File: src/rtl/stream_demux.sv
// stream_demux: steers valid/ready packets from one input to one of two registered outputs, route locked for the packet.
// Optional macro STREAM_DEMUX_COUNT_EN adds per-output packet counters pkt_cnt0/pkt_cnt1.
module stream_demux #(
  parameter int WIDTH = 8
) (
  input  logic             clk,
  input  logic             rst_n,
  input  logic [WIDTH-1:0] X,
  input  logic             x_valid,
  input  logic             x_last,
  output logic             x_ready,
  input  logic             sel,
  output logic [WIDTH-1:0] OUT0,
  output logic [WIDTH-1:0] OUT1,
  output logic             out0_valid,
  output logic             out1_valid,
  output logic             out0_last,
  output logic             out1_last,
  input  logic             out0_ready,
  input  logic             out1_ready,
  output logic             busy
`ifdef STREAM_DEMUX_COUNT_EN
  ,
  output logic [15:0]      pkt_cnt0,
  output logic [15:0]      pkt_cnt1
`endif
);

  typedef enum logic {IDLE = 1'b0, PKT = 1'b1} state_t;

  state_t           state_q, state_d;
  logic             route_q, route_d;
  logic [WIDTH-1:0] out0_dat_q, out0_dat_d, out1_dat_q, out1_dat_d;
  logic             out0_vld_q, out0_vld_d, out1_vld_q, out1_vld_d;
  logic             out0_last_q, out0_last_d, out1_last_q, out1_last_d;

  logic route;
  logic drain0, drain1;
  logic accept;

  always_ff @(posedge clk or negedge rst_n) begin
    if (!rst_n) begin
      state_q     <= IDLE;
      route_q     <= 1'b0;
      out0_dat_q  <= '0;
      out1_dat_q  <= '0;
      out0_vld_q  <= 1'b0;
      out1_vld_q  <= 1'b0;
      out0_last_q <= 1'b0;
      out1_last_q <= 1'b0;
    end else begin
      state_q     <= state_d;
      route_q     <= route_d;
      out0_dat_q  <= out0_dat_d;
      out1_dat_q  <= out1_dat_d;
      out0_vld_q  <= out0_vld_d;
      out1_vld_q  <= out1_vld_d;
      out0_last_q <= out0_last_d;
      out1_last_q <= out1_last_d;
    end
  end

  always_comb begin
    state_d     = state_q;
    route_d     = route_q;
    out0_dat_d  = out0_dat_q;
    out1_dat_d  = out1_dat_q;
    out0_last_d = out0_last_q;
    out1_last_d = out1_last_q;

    drain0 = out0_vld_q & out0_ready;
    drain1 = out1_vld_q & out1_ready;
    // sel only matters on a packet's first beat; afterwards the latched route wins
    route   = (state_q == PKT) ? route_q : sel;
    x_ready = route ? (!out1_vld_q | drain1) : (!out0_vld_q | drain0);
    accept  = x_valid & x_ready;

    out0_vld_d = out0_vld_q & ~out0_ready;
    out1_vld_d = out1_vld_q & ~out1_ready;

    if (accept && !route) begin
      out0_vld_d  = 1'b1;
      out0_dat_d  = X;
      out0_last_d = x_last;
    end
    if (accept && route) begin
      out1_vld_d  = 1'b1;
      out1_dat_d  = X;
      out1_last_d = x_last;
    end

    case (state_q)
      IDLE: begin
        if (accept && !x_last) begin
          state_d = PKT;
          route_d = sel;
        end
      end
      PKT: begin
        if (accept && x_last) state_d = IDLE;
      end
      default: state_d = IDLE;
    endcase
  end

  assign OUT0       = out0_dat_q;
  assign OUT1       = out1_dat_q;
  assign out0_valid = out0_vld_q;
  assign out1_valid = out1_vld_q;
  assign out0_last  = out0_last_q;
  assign out1_last  = out1_last_q;
  assign busy       = (state_q == PKT);

`ifdef STREAM_DEMUX_COUNT_EN
  logic [15:0] cnt0_q, cnt0_d, cnt1_q, cnt1_d;

  // a packet counts once its last beat leaves the output register; wraps naturally
  always_comb begin
    cnt0_d = cnt0_q;
    cnt1_d = cnt1_q;
    if (drain0 && out0_last_q) cnt0_d = cnt0_q + 16'd1;
    if (drain1 && out1_last_q) cnt1_d = cnt1_q + 16'd1;
  end

  always_ff @(posedge clk or negedge rst_n) begin
    if (!rst_n) begin
      cnt0_q <= 16'd0;
      cnt1_q <= 16'd0;
    end else begin
      cnt0_q <= cnt0_d;
      cnt1_q <= cnt1_d;
    end
  end

  assign pkt_cnt0 = cnt0_q;
  assign pkt_cnt1 = cnt1_q;
`endif

endmodule
File: config.mk
export PLATFORM = ihp-sg13g2
export DESIGN_NAME = stream_demux
export DESIGN_NICKNAME = d
export VERILOG_FILES = /design/src/rtl/stream_demux.sv
export SDC_FILE = /design/constraint.sdc
export NUM_CORES = 1
export LEC_CHECK = 0
export ABC_CLOCK_PERIOD_IN_PS = 1430
export BUFFER_PORTS_ARGS = -buffer_cell sg13g2_buf_2
export CORE_UTILIZATION = 35
export CTS_CLUSTER_SIZE = 6
export DETAILED_ROUTE_END_ITERATION = 8
export PLACE_DENSITY = 0.67
export RECOVER_POWER = 25
export SYNTH_ARGS = -nofsm -noshare
export SYNTH_HDL_FRONTEND = slang
export SYNTH_SLANG_ARGS = --single-unit
File: constraint.sdc
create_clock -name clk -period 1.43 [get_ports clk]
set_clock_uncertainty 0.1 [all_clocks]
set_input_delay 0.429 -clock clk [delete_from_list [all_inputs] [get_ports clk]]
set_output_delay 0.429 -clock clk [all_outputs]
set_load 0.02 [all_outputs]
File: ihp-sg13g2_excerpts/config.mk
# From ihp-sg13g2/config.mk (excerpt)
# The design's config.mk overrides what is set with ?=.
export DONT_USE_CELLS += \
sg13g2_lgcp_1 \
sg13g2_sighold \
sg13g2_slgcp_1 \
sg13g2_dfrbp_2
export CORE_MARGIN ?= 17.5
export PLACE_DENSITY ?= 0.65
export MIN_ROUTING_LAYER    ?= Metal2
export MAX_ROUTING_LAYER    ?= Metal5
File: ihp-sg13g2_excerpts/tech.lef
# From ihp-sg13g2/lef/sg13g2_tech.lef (excerpt)
LAYER Metal1
  TYPE ROUTING ;
  DIRECTION HORIZONTAL ;
  PITCH 0.42 ;
  WIDTH 0.16 ;
END Metal1
LAYER Metal2
  TYPE ROUTING ;
  DIRECTION VERTICAL ;
  PITCH 0.48 ;
  WIDTH 0.20 ;
END Metal2
LAYER Metal3
  TYPE ROUTING ;
  DIRECTION HORIZONTAL ;
  PITCH 0.42 ;
  WIDTH 0.20 ;
END Metal3
LAYER Metal4
  TYPE ROUTING ;
  DIRECTION VERTICAL ;
  PITCH 0.48 ;
  WIDTH 0.20 ;
END Metal4
LAYER Metal5
  TYPE ROUTING ;
  DIRECTION HORIZONTAL ;
  PITCH 0.42 ;
  WIDTH 0.20 ;
END Metal5
# From ihp-sg13g2/lef/sg13g2_stdcell.lef (excerpt)
SITE CoreSite
  CLASS CORE ;
  SIZE 0.48 BY 3.78 ;
END CoreSite
File: ihp-sg13g2_excerpts/setRC.tcl
# From ihp-sg13g2/setRC.tcl (excerpt)
# Resistance in kohm and capacitance in pF, per um of wire. Final timing uses extracted values instead.
set_layer_rc -layer Metal2 -resistance 2.53519E-03 -capacitance 1.69121E-04
set_layer_rc -layer Metal3 -resistance 1.54329E-03 -capacitance 1.82832E-04
set_layer_rc -layer Metal4 -resistance 6.31424E-04 -capacitance 1.66454E-04
set_layer_rc -layer Metal5 -resistance 6.84051E-04 -capacitance 8.57431E-05
set_wire_rc -signal -resistance 2.07259E-03 -capacitance 1.73072E-04
set_wire_rc -clock -resistance 2.48603E-03 -capacitance 1.44812E-04
File: ihp-sg13g2_excerpts/cells.lib
/* Excerpt of the cell library that the flow read, with its values unchanged. It holds, for a
   selection of cell families, the type with the most total area after synthesis of run 1. It also
   covers part of the worst setup path after layout of run 1. Some of that path's arcs have their
   delay table, with only the index points near the path's slews and loads. Where several tables fit
   an arc's edges, the slowest sets its delay; tables that set no delay on this path are left out.
   Everything else is left out. */
/* ihp-sg13g2/lib/sg13g2_stdcell_typ_1p20V_25C.lib */
library (sg13g2_stdcell_typ_1p20V_25C) {
  delay_model : table_lookup;
  capacitive_load_unit (1,pf);
  leakage_power_unit : "1pW";
  time_unit : "1ns";
  voltage_unit : "1V";
  nom_temperature : 25;
  nom_voltage : 1.2;
  operating_conditions (sg13g2_stdcell_typ_1p20V_25C) {
    process : 1;
    temperature : 25;
    voltage : 1.2;
  }
  lu_table_template (TIMING_DELAY_7x7ds1) {
    variable_1 : input_net_transition;
    variable_2 : total_output_net_capacitance;
  }
  cell (sg13g2_buf_2) {
    area : 9.072;
    pin (X) {
      direction : "output";
      function : "A";
      timing () {
        related_pin : "A";
        timing_sense : positive_unate;
        timing_type : combinational;
        cell_fall (TIMING_DELAY_7x7ds1) {
          index_1 ("0.0186, 0.0966");
          index_2 ("0.001, 0.0468");
          values ( \
            "0.0610477, 0.122568", \
            "0.0973287, 0.160149" \
          );
        }
      }
    }
    pin (A) {
      direction : "input";
      capacitance : 0.00261926;
    }
  }
  cell (sg13g2_buf_8) {
    area : 23.5872;
    cell_leakage_power : 692.69;
    pin (X) {
      direction : "output";
      function : "A";
      timing () {
        related_pin : "A";
        timing_sense : positive_unate;
        timing_type : combinational;
        cell_fall (TIMING_DELAY_7x7ds1) {
          index_1 ("0.0186, 0.0966, 0.174");
          index_2 ("0.001, 0.1872, 0.312");
          values ( \
            "0.0630408, 0.128584, 0.164302", \
            "0.100198, 0.166951, 0.202729", \
            "0.124937, 0.193854, 0.229647" \
          );
        }
      }
    }
    pin (A) {
      direction : "input";
      capacitance : 0.00856578;
    }
  }
  cell (sg13g2_dfrbpq_1) {
    area : 48.9888;
    cell_leakage_power : 510.516;
    pin (Q) {
      direction : "output";
      function : "IQ";
    }
    pin (CLK) {
      direction : "input";
      capacitance : 0.00276968;
    }
    pin (D) {
      direction : "input";
      capacitance : 0.00141962;
    }
    pin (RESET_B) {
      direction : "input";
      capacitance : 0.00508666;
    }
    ff (IQ,IQN) {
      clear : "RESET_B'";
      clocked_on : "CLK";
      next_state : "D";
    }
  }
  cell (sg13g2_mux2_1) {
    area : 18.144;
    cell_leakage_power : 246.339;
    pin (X) {
      direction : "output";
      function : "(!S*A0)+(S*A1)";
    }
    pin (A0) {
      direction : "input";
      capacitance : 0.00278055;
    }
    pin (A1) {
      direction : "input";
      capacitance : 0.00288461;
    }
    pin (S) {
      direction : "input";
      capacitance : 0.00505031;
    }
  }
  cell (sg13g2_mux2_2) {
    area : 19.9584;
    pin (X) {
      direction : "output";
      function : "(!S*A0)+(S*A1)";
      timing () {
        related_pin : "A0";
        timing_sense : positive_unate;
        timing_type : combinational;
        cell_fall (TIMING_DELAY_7x7ds1) {
          index_1 ("0.0186, 0.0966");
          index_2 ("0.001, 0.0468");
          values ( \
            "0.117344, 0.205617", \
            "0.150593, 0.239095" \
          );
        }
      }
      timing () {
        related_pin : "S";
        timing_sense : positive_unate;
        timing_type : combinational;
        when : "(!A0 * A1)";
        cell_fall (TIMING_DELAY_7x7ds1) {
          index_1 ("0.0186, 0.0966");
          index_2 ("0.001, 0.0468");
          values ( \
            "0.129359, 0.208098", \
            "0.16078, 0.239513" \
          );
        }
      }
    }
    pin (A0) {
      direction : "input";
      capacitance : 0.00277208;
    }
    pin (A1) {
      direction : "input";
      capacitance : 0.00287527;
    }
    pin (S) {
      direction : "input";
      capacitance : 0.00504218;
    }
  }
  cell (sg13g2_nand2b_1) {
    area : 9.072;
    cell_leakage_power : 128.618;
    pin (Y) {
      direction : "output";
      function : "!(!A_N*B)";
    }
    pin (A_N) {
      direction : "input";
      capacitance : 0.00224218;
    }
    pin (B) {
      direction : "input";
      capacitance : 0.00302537;
    }
  }
  cell (sg13g2_o21ai_1) {
    area : 9.072;
    cell_leakage_power : 126.64;
    pin (Y) {
      direction : "output";
      function : "!((A1+A2)*B1)";
    }
    pin (A1) {
      direction : "input";
      capacitance : 0.00337155;
    }
    pin (A2) {
      direction : "input";
      capacitance : 0.0033406;
    }
    pin (B1) {
      direction : "input";
      capacitance : 0.00320963;
    }
  }
}
Use of the excerpt's cells after synthesis of run 1
Instances and area: dfrbpq_1 (count 22, area of all instances 1077.8 um^2); mux2_1 (count 19, area of all instances 344.7 um^2); mux2_2 (count 2, area of all instances 39.9 um^2); o21ai_1 (count 3, area of all instances 27.2 um^2); buf_8 (count 1, area of all instances 23.6 um^2); nand2b_1 (count 2, area of all instances 18.1 um^2); other types (9) (count 10, area of all instances 99.8 um^2); all cells (count 59, area of all instances 1631.1 um^2).

Cell delays on the worst setup path of the routed design of run 1
Loads are pin plus wire capacitance. Wire resistance can move a delay away from a plain table lookup.

Path type: input -> output. Input arrival: 0.4290 ns.

Arcs: buf_2 (timing arc A -> X, edges fall -> fall, input wire delay 0.0000 ns, slew at the input 0.0001 ns, fanout 2, output load 0.0081 pF, arc delay 0.0619 ns, output arrival 0.4910 ns); mux2_2 (timing arc A0 -> X, edges fall -> fall, input wire delay 0.0001 ns, slew at the input 0.0247 ns, fanout 2, output load 0.0096 pF, arc delay 0.1365 ns, output arrival 0.6276 ns); mux2_2 (timing arc S -> X, edges fall -> fall, input wire delay 0.0000 ns, slew at the input 0.0455 ns, fanout 1, output load 0.0119 pF, arc delay 0.1589 ns, output arrival 0.7865 ns); buf_8 (timing arc A -> X, edges fall -> fall, input wire delay 0.0002 ns, slew at the input 0.0488 ns, fanout 1, output load 0.0230 pF, arc delay 0.0852 ns, output arrival 0.8718 ns).

Data arrival time: 0.8722 ns. Data required time: 0.9010 ns. Slack: 0.0288 ns.

==> impl_metrics.ini, run 1 <==
[setup_path]
cpPeakStageDelay_ns = 0.16
required_ns = 0.90
crit_path_end_kind = primary output
critPathArrivalTime_ns = 0.87
cp_cell_sequence = buf_2 > mux2_2 > mux2_2 > buf_8
cp_top_family = multiplexers
path_class = in -> out
start_kind = input port
path_buf_inv = 2
path_max_fanout = 2
crit_slowest_cell = mux2_2
crit_path_frequent_cell = mux2_2

[placement]
dpl.hpwl_um = 2560
routabilityCongestion = 0.492
dp_worst_setup_slack_ns = 0.00589
numPortBuffers = 36

[sta]
setup_viol = 0
hold_viol = 0
setup_tns_ns = 0
rsz0062_at_grt = false
post-route-period-util = 0.980
drv_fanout = 0
tightest_slew_ns = 0.230
report.final.slew_viol_count = 0
period_needed_ns = 1.40
setup_slack_ns = 0.0288
relSlewSlack = 0.908
fmax_mhz = 714

[floorplanning]
dieArea_um2 = 10700
rows = 17
start_util = 0.375
coreArea_um2 = 4350
die_w_um = 103
ios = 37
die_y_um = 103
tapCellCount = 0

[hold_path]
min_path_type = reg -> reg

[pwr]
power_density_nw_per_um2 = 1140
p_leak_nw = 155
peakVddDrop_uv = 4020

[routing]
vias_per_cell = 5.46
routedWlPerCell_um = 29.1
drt-pass1-iter-count = 4
routed_wl_um = 3180
dr_wl_metal4_um = 8
vias = 595
drc = 0
first_iter_violations = 34
metal3_length_um = 1400
ant_nets = 0
routedLengthmetal2_um = 1770

[synth]
synth_area_um2 = 1630
ys_ff_latch = 22
synth.distinct_cells = 15
synth_area_leaders = dfrbpq_1 (66%), mux2_1 (21%), mux2_2 (2.4%)
syn_avg_cell_area_um2 = 27.6
synth_top_area_frac = 0.661
yosysMostFrequentCell = dfrbpq_1
synth_xor_area_frac = 0
yosys-top-cells-count = dfrbpq_1 (22), mux2_1 (19), o21ai_1 (3)
ys.flop_type = dfrbpq_1
yosysTopAreaCell = dfrbpq_1
synth-compound-area-share = 0.0167
synth_comb_area_leader = multiplexers
yosys.area_share.simple = 0.0601
seq_area_frac_synth = 0.661
synth_fp_nets = 74
synth_warnings = 1
netlist_instances = 59
synthMuxAreaShare = 0.236

[global_route]
grt_pass1_wl_um = 4920
use_metal3 = 0.0672
grt_pass1_vias = 677
use_metal2 = 0.119
grt_max_degree = 9
metal4_usage = 0
track_usage = 0.0449
top_usage_layer = Metal2
globalRouteOverflowTotal = 0
antenna_found_initial = 0

[run_status]
status = finished, final reports clean

[clock_network]
clk_latency_ns = 0.20
numCtsBuffers = 5
root_buffer = buf_2
cts-htree-levels = 2
cts_sinks = 22
clk_path_buf_depth = 2
path_clk_slew_ns = 0.06
cts_tree = built

[final_layout]
area_delta_synth_final_pct = 28.5
final_nets = 124
diodes = 0
drive_above_1_share = 0.440

[run]
max-cap-violations = 0
cell type report:
class	count	area, um2
Fill cell	250	2250
Multi-Input combinational cell	34	515
Clock buffer	5	45.4
Sequential cell	22	1080
Inverter	1	5.44
Timing Repair Buffer	45	439
Clock inverter	2	10.9
logic make-up after synthesis:
kind of cell,count (synthesis)
flops,22
mux,21
simple gates,10
compound gates,3
buf+inv,3
worst paths after layout:
check                           startpoint      end  slack [ns]  cells past startpoint
worst max-delay path                   sel  x_ready        0.03                      4
worst min-delay path               OUT1[2]  OUT1[2]        0.23                      1
worst max register to register        busy  OUT0[3]        0.26                      5
worst min register to register     OUT1[2]  OUT1[2]        0.23                      1
max in group asynchronous            rst_n  OUT0[4]        0.51                      2
min in group asynchronous            rst_n  OUT0[3]        0.41                      1
timing repair:
item                                    in CTS  in global routing
resized for setup                            0                  3
hold buffers                                 0                  0
setup buffers                                0                  1
endpoints found under the hold margin        0                  0
endpoints found under the setup margin       0                  1
cell usage in the layout (no fill, tap or decap), types with 2 or more instances in the layout:
cell	Yosys	routed
inv_1	1	3
mux2_1	19	19
o21ai_1	3	3
nor2b_1	2	2
buf_2	0	40
mux2_2	2	2
buf_1	0	7
buf_8	1	3
dfrbpq_1	22	21
layer usage:
layer	part of all wire	vias to the layer above
Metal4	0.0025	0
Metal1	-	323
Metal5	0	-
Metal3	0.44	2
Metal2	0.56	270
power breakdown:
group | internal, mW | switching (mW)
logic | 0.449 | 0.395
registers | 1.24 | 0.106
clock network | 0.0741 | 0.126
state kept, by name, summed over array words and instances (netlist names):
name and count:
OUT0 8, OUT1 8, busy 1, out0_last 1, out0_valid 1, out1_last 1
out1_valid 1, route_q 1
worst register-to-register path, stage by stage, from the launching register on:
cell	delay (ns)
dfrbpq_2	0.21
mux2_2	0.19
buf_2	0.10
nor3_2	0.13
buf_1	0.15
mux2_1	0.18
through the flow:
step | cells | hold WS (ns) | util | power, mW | instance area, um2
6_report | 109 | 0.225 | 0.482 | 2.39 | 2100
5_1_grt | 109 | 0.236 | 0.482 | 2.51 | 2100
4_1_cts | 108 | 0.230 | 0.476 | 2.40 | 2070
3_5_place_dp | 101 | 0.209 | 0.463 | 2.20 | 2010
3_3_place_gp | 101 | 0.207 | 0.463 | 2.17 | 2010
2_1_floorplan | 59 | 0.199 | - | 1.84 | 1630
Power figures use the tool's default switching activity.
==> run 2: changes to the inputs <==
--- a/config.mk
+++ b/config.mk
@@ -8,6 +8,7 @@
 export ABC_CLOCK_PERIOD_IN_PS = 1430
 export BUFFER_PORTS_ARGS = -buffer_cell sg13g2_buf_2
 export CORE_UTILIZATION = 35
+export CTS_BUF_LIST = sg13g2_buf_8
 export CTS_CLUSTER_SIZE = 6
 export DETAILED_ROUTE_END_ITERATION = 8
 export PLACE_DENSITY = 0.67
==> run 2 against run 1 <==
  * Setup slack improved by 0.0024 ns
  * Die area is the same
  * Core utilization up 1.4 points
  * Combinational power down 1%
  * Non-clock buffer count down 1
  * Power up 8.5%
  * Largest power group unchanged
==> impl_metrics.ini, run 2 (synthesis gave the netlist of run 1 again) <==
[run_status]
status = finished, final reports clean

[routing]
first_iter_violations = 29
routedWlPerCell_um = 28.7
routed_wl_um = 3100
vias_per_cell = 5.48
drt-pass1-iter-count = 4
vias = 592
drc = 0
ant_nets = 0

[final_layout]
area_delta_synth_final_pct = 32.3
drive_above_1_share = 0.426
final_nets = 123
final_common_cell = buf_2
fillCellCount = 243
fin_cells = 108
diodes = 0
most-common-layout-cells = buf_2 (34), dfrbpq_1 (22), mux2_1 (19), buf_8 (8), buf_1 (7)

[setup_path]
crit_path_frequent_cell = mux2_2
path_buf_inv = 2
crit_path_end_kind = primary output
cp_top_family = multiplexers
critPathArrivalTime_ns = 0.87
cpPeakStageDelay_ns = 0.16
crit_slowest_cell = mux2_2
path_max_fanout = 2
path_class = in -> out
start_kind = input port
cp_cell_sequence = buf_2 > mux2_2 > mux2_2 > buf_8
crit_start = sel
required_ns = 0.90
r2r_start = busy

[global_route]
grt_max_degree = 9
globalRouteOverflowTotal = 0
track_usage = 0.0437
grt_pass1_wl_um = 4920
antenna_found_initial = 0
grt_pass1_vias = 680

[pwr]
clkPwrFrac = 0.158
p_leak_nw = 153
switching_share = 0.248
peakVddDrop_uv = 3980
p_seq_frac = 0.521
p_int_mw = 1.95
switchingPower_mw = 0.645
power_density_nw_per_um2 = 1200
p_total_mw = 2.60
pwr-share-comb = 0.321

[clock_network]
cts_sinks = 22
path_clk_slew_ns = 0.03
clk_latency_ns = 0.14
cts-htree-levels = 2
cts_tree = built
clk_path_buf_depth = 2
root_buffer = buf_8
numCtsBuffers = 5

[sta]
hold_viol = 0
period_needed_ns = 1.40
rsz0062_at_grt = false
relSlewSlack = 0.907
fmax_mhz = 715
tightest_slew_ns = 0.232
report.final.slew_viol_count = 0
post-route-period-util = 0.978
setup_viol = 0
drv_fanout = 0
setup_tns_ns = 0

[floorplanning]
tapCellCount = 0
die_w_um = 103
start_util = 0.375
dieArea_um2 = 10700
rows = 17
die_y_um = 103
ios = 37
coreArea_um2 = 4350

[run]
max-cap-violations = 0

[placement]
dpl.hpwl_um = 2560
dp_cells = 101
numPortBuffers = 36
routabilityCongestion = 0.492

[hold_path]
hp-start = out1_valid
min_path_type = reg -> reg
[run 2: changes by cell type in the layout (fill, tap and decap cells not counted)]
cell      change
buf_2         -6
buf_8         +5
dfrbpq_1      +1
dfrbpq_2      -1
[run 2: per-stage QoR]
step	utilization	hold WS (ns)	cell area, um2	setup slack [ns]
after floorplan	-	0.199	1630	0.148
after global placement	0.463	0.207	2010	0.0275
after detailed placement	0.463	0.209	2010	0.00589
after CTS	0.492	0.219	2140	0.00243
after global routing	0.496	0.224	2160	0.0104
final	0.496	0.212	2160	0.0312
[run 2: cell type report]
| cell class | count | area (um2) | area share |
|---|---|---|---|
| inverters | 1 | 5.44 | 0.00252 |
| multi-input cells | 34 | 515 | 0.239 |
| repair buffers | 44 | 430 | 0.199 |
| flip-flops and latches | 22 | 1080 | 0.500 |
| clock buffers | 5 | 118 | 0.0547 |
| clock inverters | 2 | 10.9 | 0.00505 |
[run 2: routing by layer]
metal | global-route usage | routed length [um]
Metal5 | 0 | 0
Metal4 | 0 | 9
Metal3 | 0.0676 | 1380
Metal2 | 0.113 | 1710
[run 2: timing repair]
action | CTS | global route
hold buffers | 0 | 0
resized for setup | 0 | 2
endpoints found under the setup margin | 0 | 1
setup buffers | 0 | 0
[run 2: worst reg2reg max path, stage by stage (launching register included)]
cell and delay (ns):
dfrbpq_1 0.21, mux2_2 0.20, buf_1 0.10, nor3_2 0.14, buf_1 0.15, mux2_1 0.18
[run 2: final timing paths]
check / end / slack, ns / depth (start not counted)
setup / recovery: x_ready / 0.03 / 4
hold / removal: out1_valid / 0.21 / 2
setup reg to reg: OUT0[3] / 0.22 / 5
hold reg to reg: out1_valid / 0.21 / 2
max in group asynchronous: OUT0[7] / 0.46 / 2
min in group asynchronous: OUT0[3] / 0.47 / 1
[run 2: power groups by stage]
stage          Clock, mW  Combinational (mW)  Sequential [mW]
6_report           0.410               0.833             1.35
4_1_cts            0.421               0.838             1.36
3_5_place_dp           0               0.832             1.36
5_1_grt            0.440               0.899             1.38
2_1_floorplan          0               0.334             1.50
3_3_place_gp           0               0.820             1.35
==> run 3: changes to the inputs <==
--- a/config.mk
+++ b/config.mk
@@ -5,7 +5,7 @@
 export SDC_FILE = /design/constraint.sdc
 export NUM_CORES = 1
 export LEC_CHECK = 0
-export ABC_CLOCK_PERIOD_IN_PS = 1430
+export ABC_CLOCK_PERIOD_IN_PS = 1600
 export BUFFER_PORTS_ARGS = -buffer_cell sg13g2_buf_2
 export CORE_UTILIZATION = 35
 export CTS_BUF_LIST = sg13g2_buf_8
==> constraint.sdc (replaced) <==
create_clock -name clk -period 1.6 [get_ports clk]
set_clock_uncertainty 0.1 [all_clocks]
set_input_delay 0.48 -clock clk [delete_from_list [all_inputs] [get_ports clk]]
set_output_delay 0.48 -clock clk [all_outputs]
set_load 0.02 [all_outputs]
==> run 3 against run 2 <==
  * Wire length shrank 3.5%
  * Largest cell class unchanged
  * Clock power shrank 11%
  * Power shrank 12%
  * Critical path depth is the same
  * Cell count is the same
  * First-iteration DRC count shrank 14%
  * Combinational power shrank 15%
  * Die area is the same
  * Highest routed layer is now Metal3
==> impl_metrics.ini, run 3 (synthesis gave the netlist of run 1 again) <==
[global_route]
grt_max_degree = 9
globalRouteOverflowTotal = 0
use_metal3 = 0.0703
top_usage_layer = Metal2
grt_pass1_wl_um = 4790
metal4_usage = 0
track_usage = 0.0431
antenna_found_initial = 0
use_metal2 = 0.107
grt_pass1_vias = 697

[routing]
routed_wl_um = 2990
vias = 590
drc = 0
drt-pass1-iter-count = 3
first_iter_violations = 25
ant_nets = 0
vias_per_cell = 5.46
routedWlPerCell_um = 27.7

[clock_network]
clk_latency_ns = 0.14
clk_path_buf_depth = 2
cts_resized = 0
cts-htree-levels = 2
cts_tree = built
path_clk_slew_ns = 0.03
cts-hold-fix-buffers = 0
cts_sinks = 22
root_buffer = buf_8
numCtsBuffers = 5
post_cts.repair.setup_buffers = 0

[pwr]
p_leak_nw = 153
power_density_nw_per_um2 = 1080
p_total_mw = 2.27
peakVddDrop_uv = 4010

[placement]
dpl.hpwl_um = 2450
numPortBuffers = 36
routabilityCongestion = 0.492
placed_cell_area_um2 = 1980

[final_layout]
finalCoreUtilization = 0.485
drive_above_1_share = 0.417
area_delta_synth_final_pct = 29.3
multiInputGateArea_um2 = 510
final_area_um2 = 2110
most-common-layout-cells = buf_2 (37), dfrbpq_1 (22), mux2_1 (19), buf_1 (7), buf_8 (5)
diodes = 0
final_nets = 123
fillCellCount = 255
final_common_cell = buf_2
final-seq-area_um2 = 1080

[setup_path]
start_kind = input port
path_max_fanout = 4
path_class = in -> out
required_ns = 1.02
reg2reg_depth = 5
cp_cell_sequence = buf_2 > nand2b_1 > mux2_2 > buf_2
crit_path_end_kind = primary output
critPathArrivalTime_ns = 0.95
crit_path_frequent_cell = buf_2
crit_slowest_cell = mux2_2
cpPeakStageDelay_ns = 0.17

[floorplanning]
coreArea_um2 = 4350
start_util = 0.375
die_y_um = 103
ios = 37
rows = 17
die_w_um = 103
tapCellCount = 0
dieArea_um2 = 10700

[sta]
setup_tns_ns = 0
report.final.slew_viol_count = 0
post-route-period-util = 0.955
fmax_mhz = 654
setup_viol = 0
rsz0062_at_grt = false
drv_fanout = 0
period_needed_ns = 1.53
tightest_slew_ns = 0.187
hold_viol = 0
relSlewSlack = 0.925

[run_status]
status = finished, final reports clean

[hold_path]
min_path_type = reg -> reg
min_path_cells = 1

[run]
max-cap-violations = 0
[run 3: cell types whose count changed in the layout (fill, tap and decap cells not counted)]
cell / change
buf_2: +3
nand2b_1: +1
buf_8: -3
nand2b_2: -1
[run 3: path summary, 6_finish.rpt]
check	end	slack, ns	from
worst max-delay path	x_ready	0.07	out1_ready
worst min-delay path	OUT1[3]	0.22	OUT1[3]
worst max register to register	OUT0[5]	0.38	busy
worst min register to register	OUT1[3]	0.22	OUT1[3]
max in group asynchronous	OUT1[4]	0.62	rst_n
min in group asynchronous	OUT0[6]	0.52	rst_n
[run 3: layout make-up]
class	count	share of cell area
flip-flops and latches	22	0.511
inverters	1	0.00258
repair buffers	44	0.183
clock buffers	5	0.0559
multi-input cells	34	0.242
clock inverters	2	0.00516
[run 3: per-stage QoR]
stage | hold WS, ns | std cells | setup WS (ns)
after floorplan | 0.199 | 59 | 0.216
after global placement | 0.208 | 101 | 0.0994
after detailed placement | 0.209 | 101 | 0.0807
after CTS | 0.218 | 108 | 0.0807
after global routing | 0.227 | 108 | 0.0613
final | 0.215 | 108 | 0.0716
[run 3: where the power goes]
group	switching (mW)	internal, mW	total (mW)
Combinational	0.346	0.361	0.707
Clock	0.130	0.234	0.364
Sequential	0.0881	1.12	1.20
Total	0.564	1.71	2.27
[run 3: routing by layer]
| metal | vias to the layer above | wire length, um |
|---|---|---|
| Metal5 | - | 0 |
| Metal4 | 0 | 0 |
| Metal3 | 0 | 1410 |
| Metal2 | 268 | 1580 |
| Metal1 | 322 | - |
[run 3: critical path, delay by kind of cell]
family,cells,cell delay [ns]
mux,1,0.17
simple gates,1,0.15
buf+inv,2,0.16
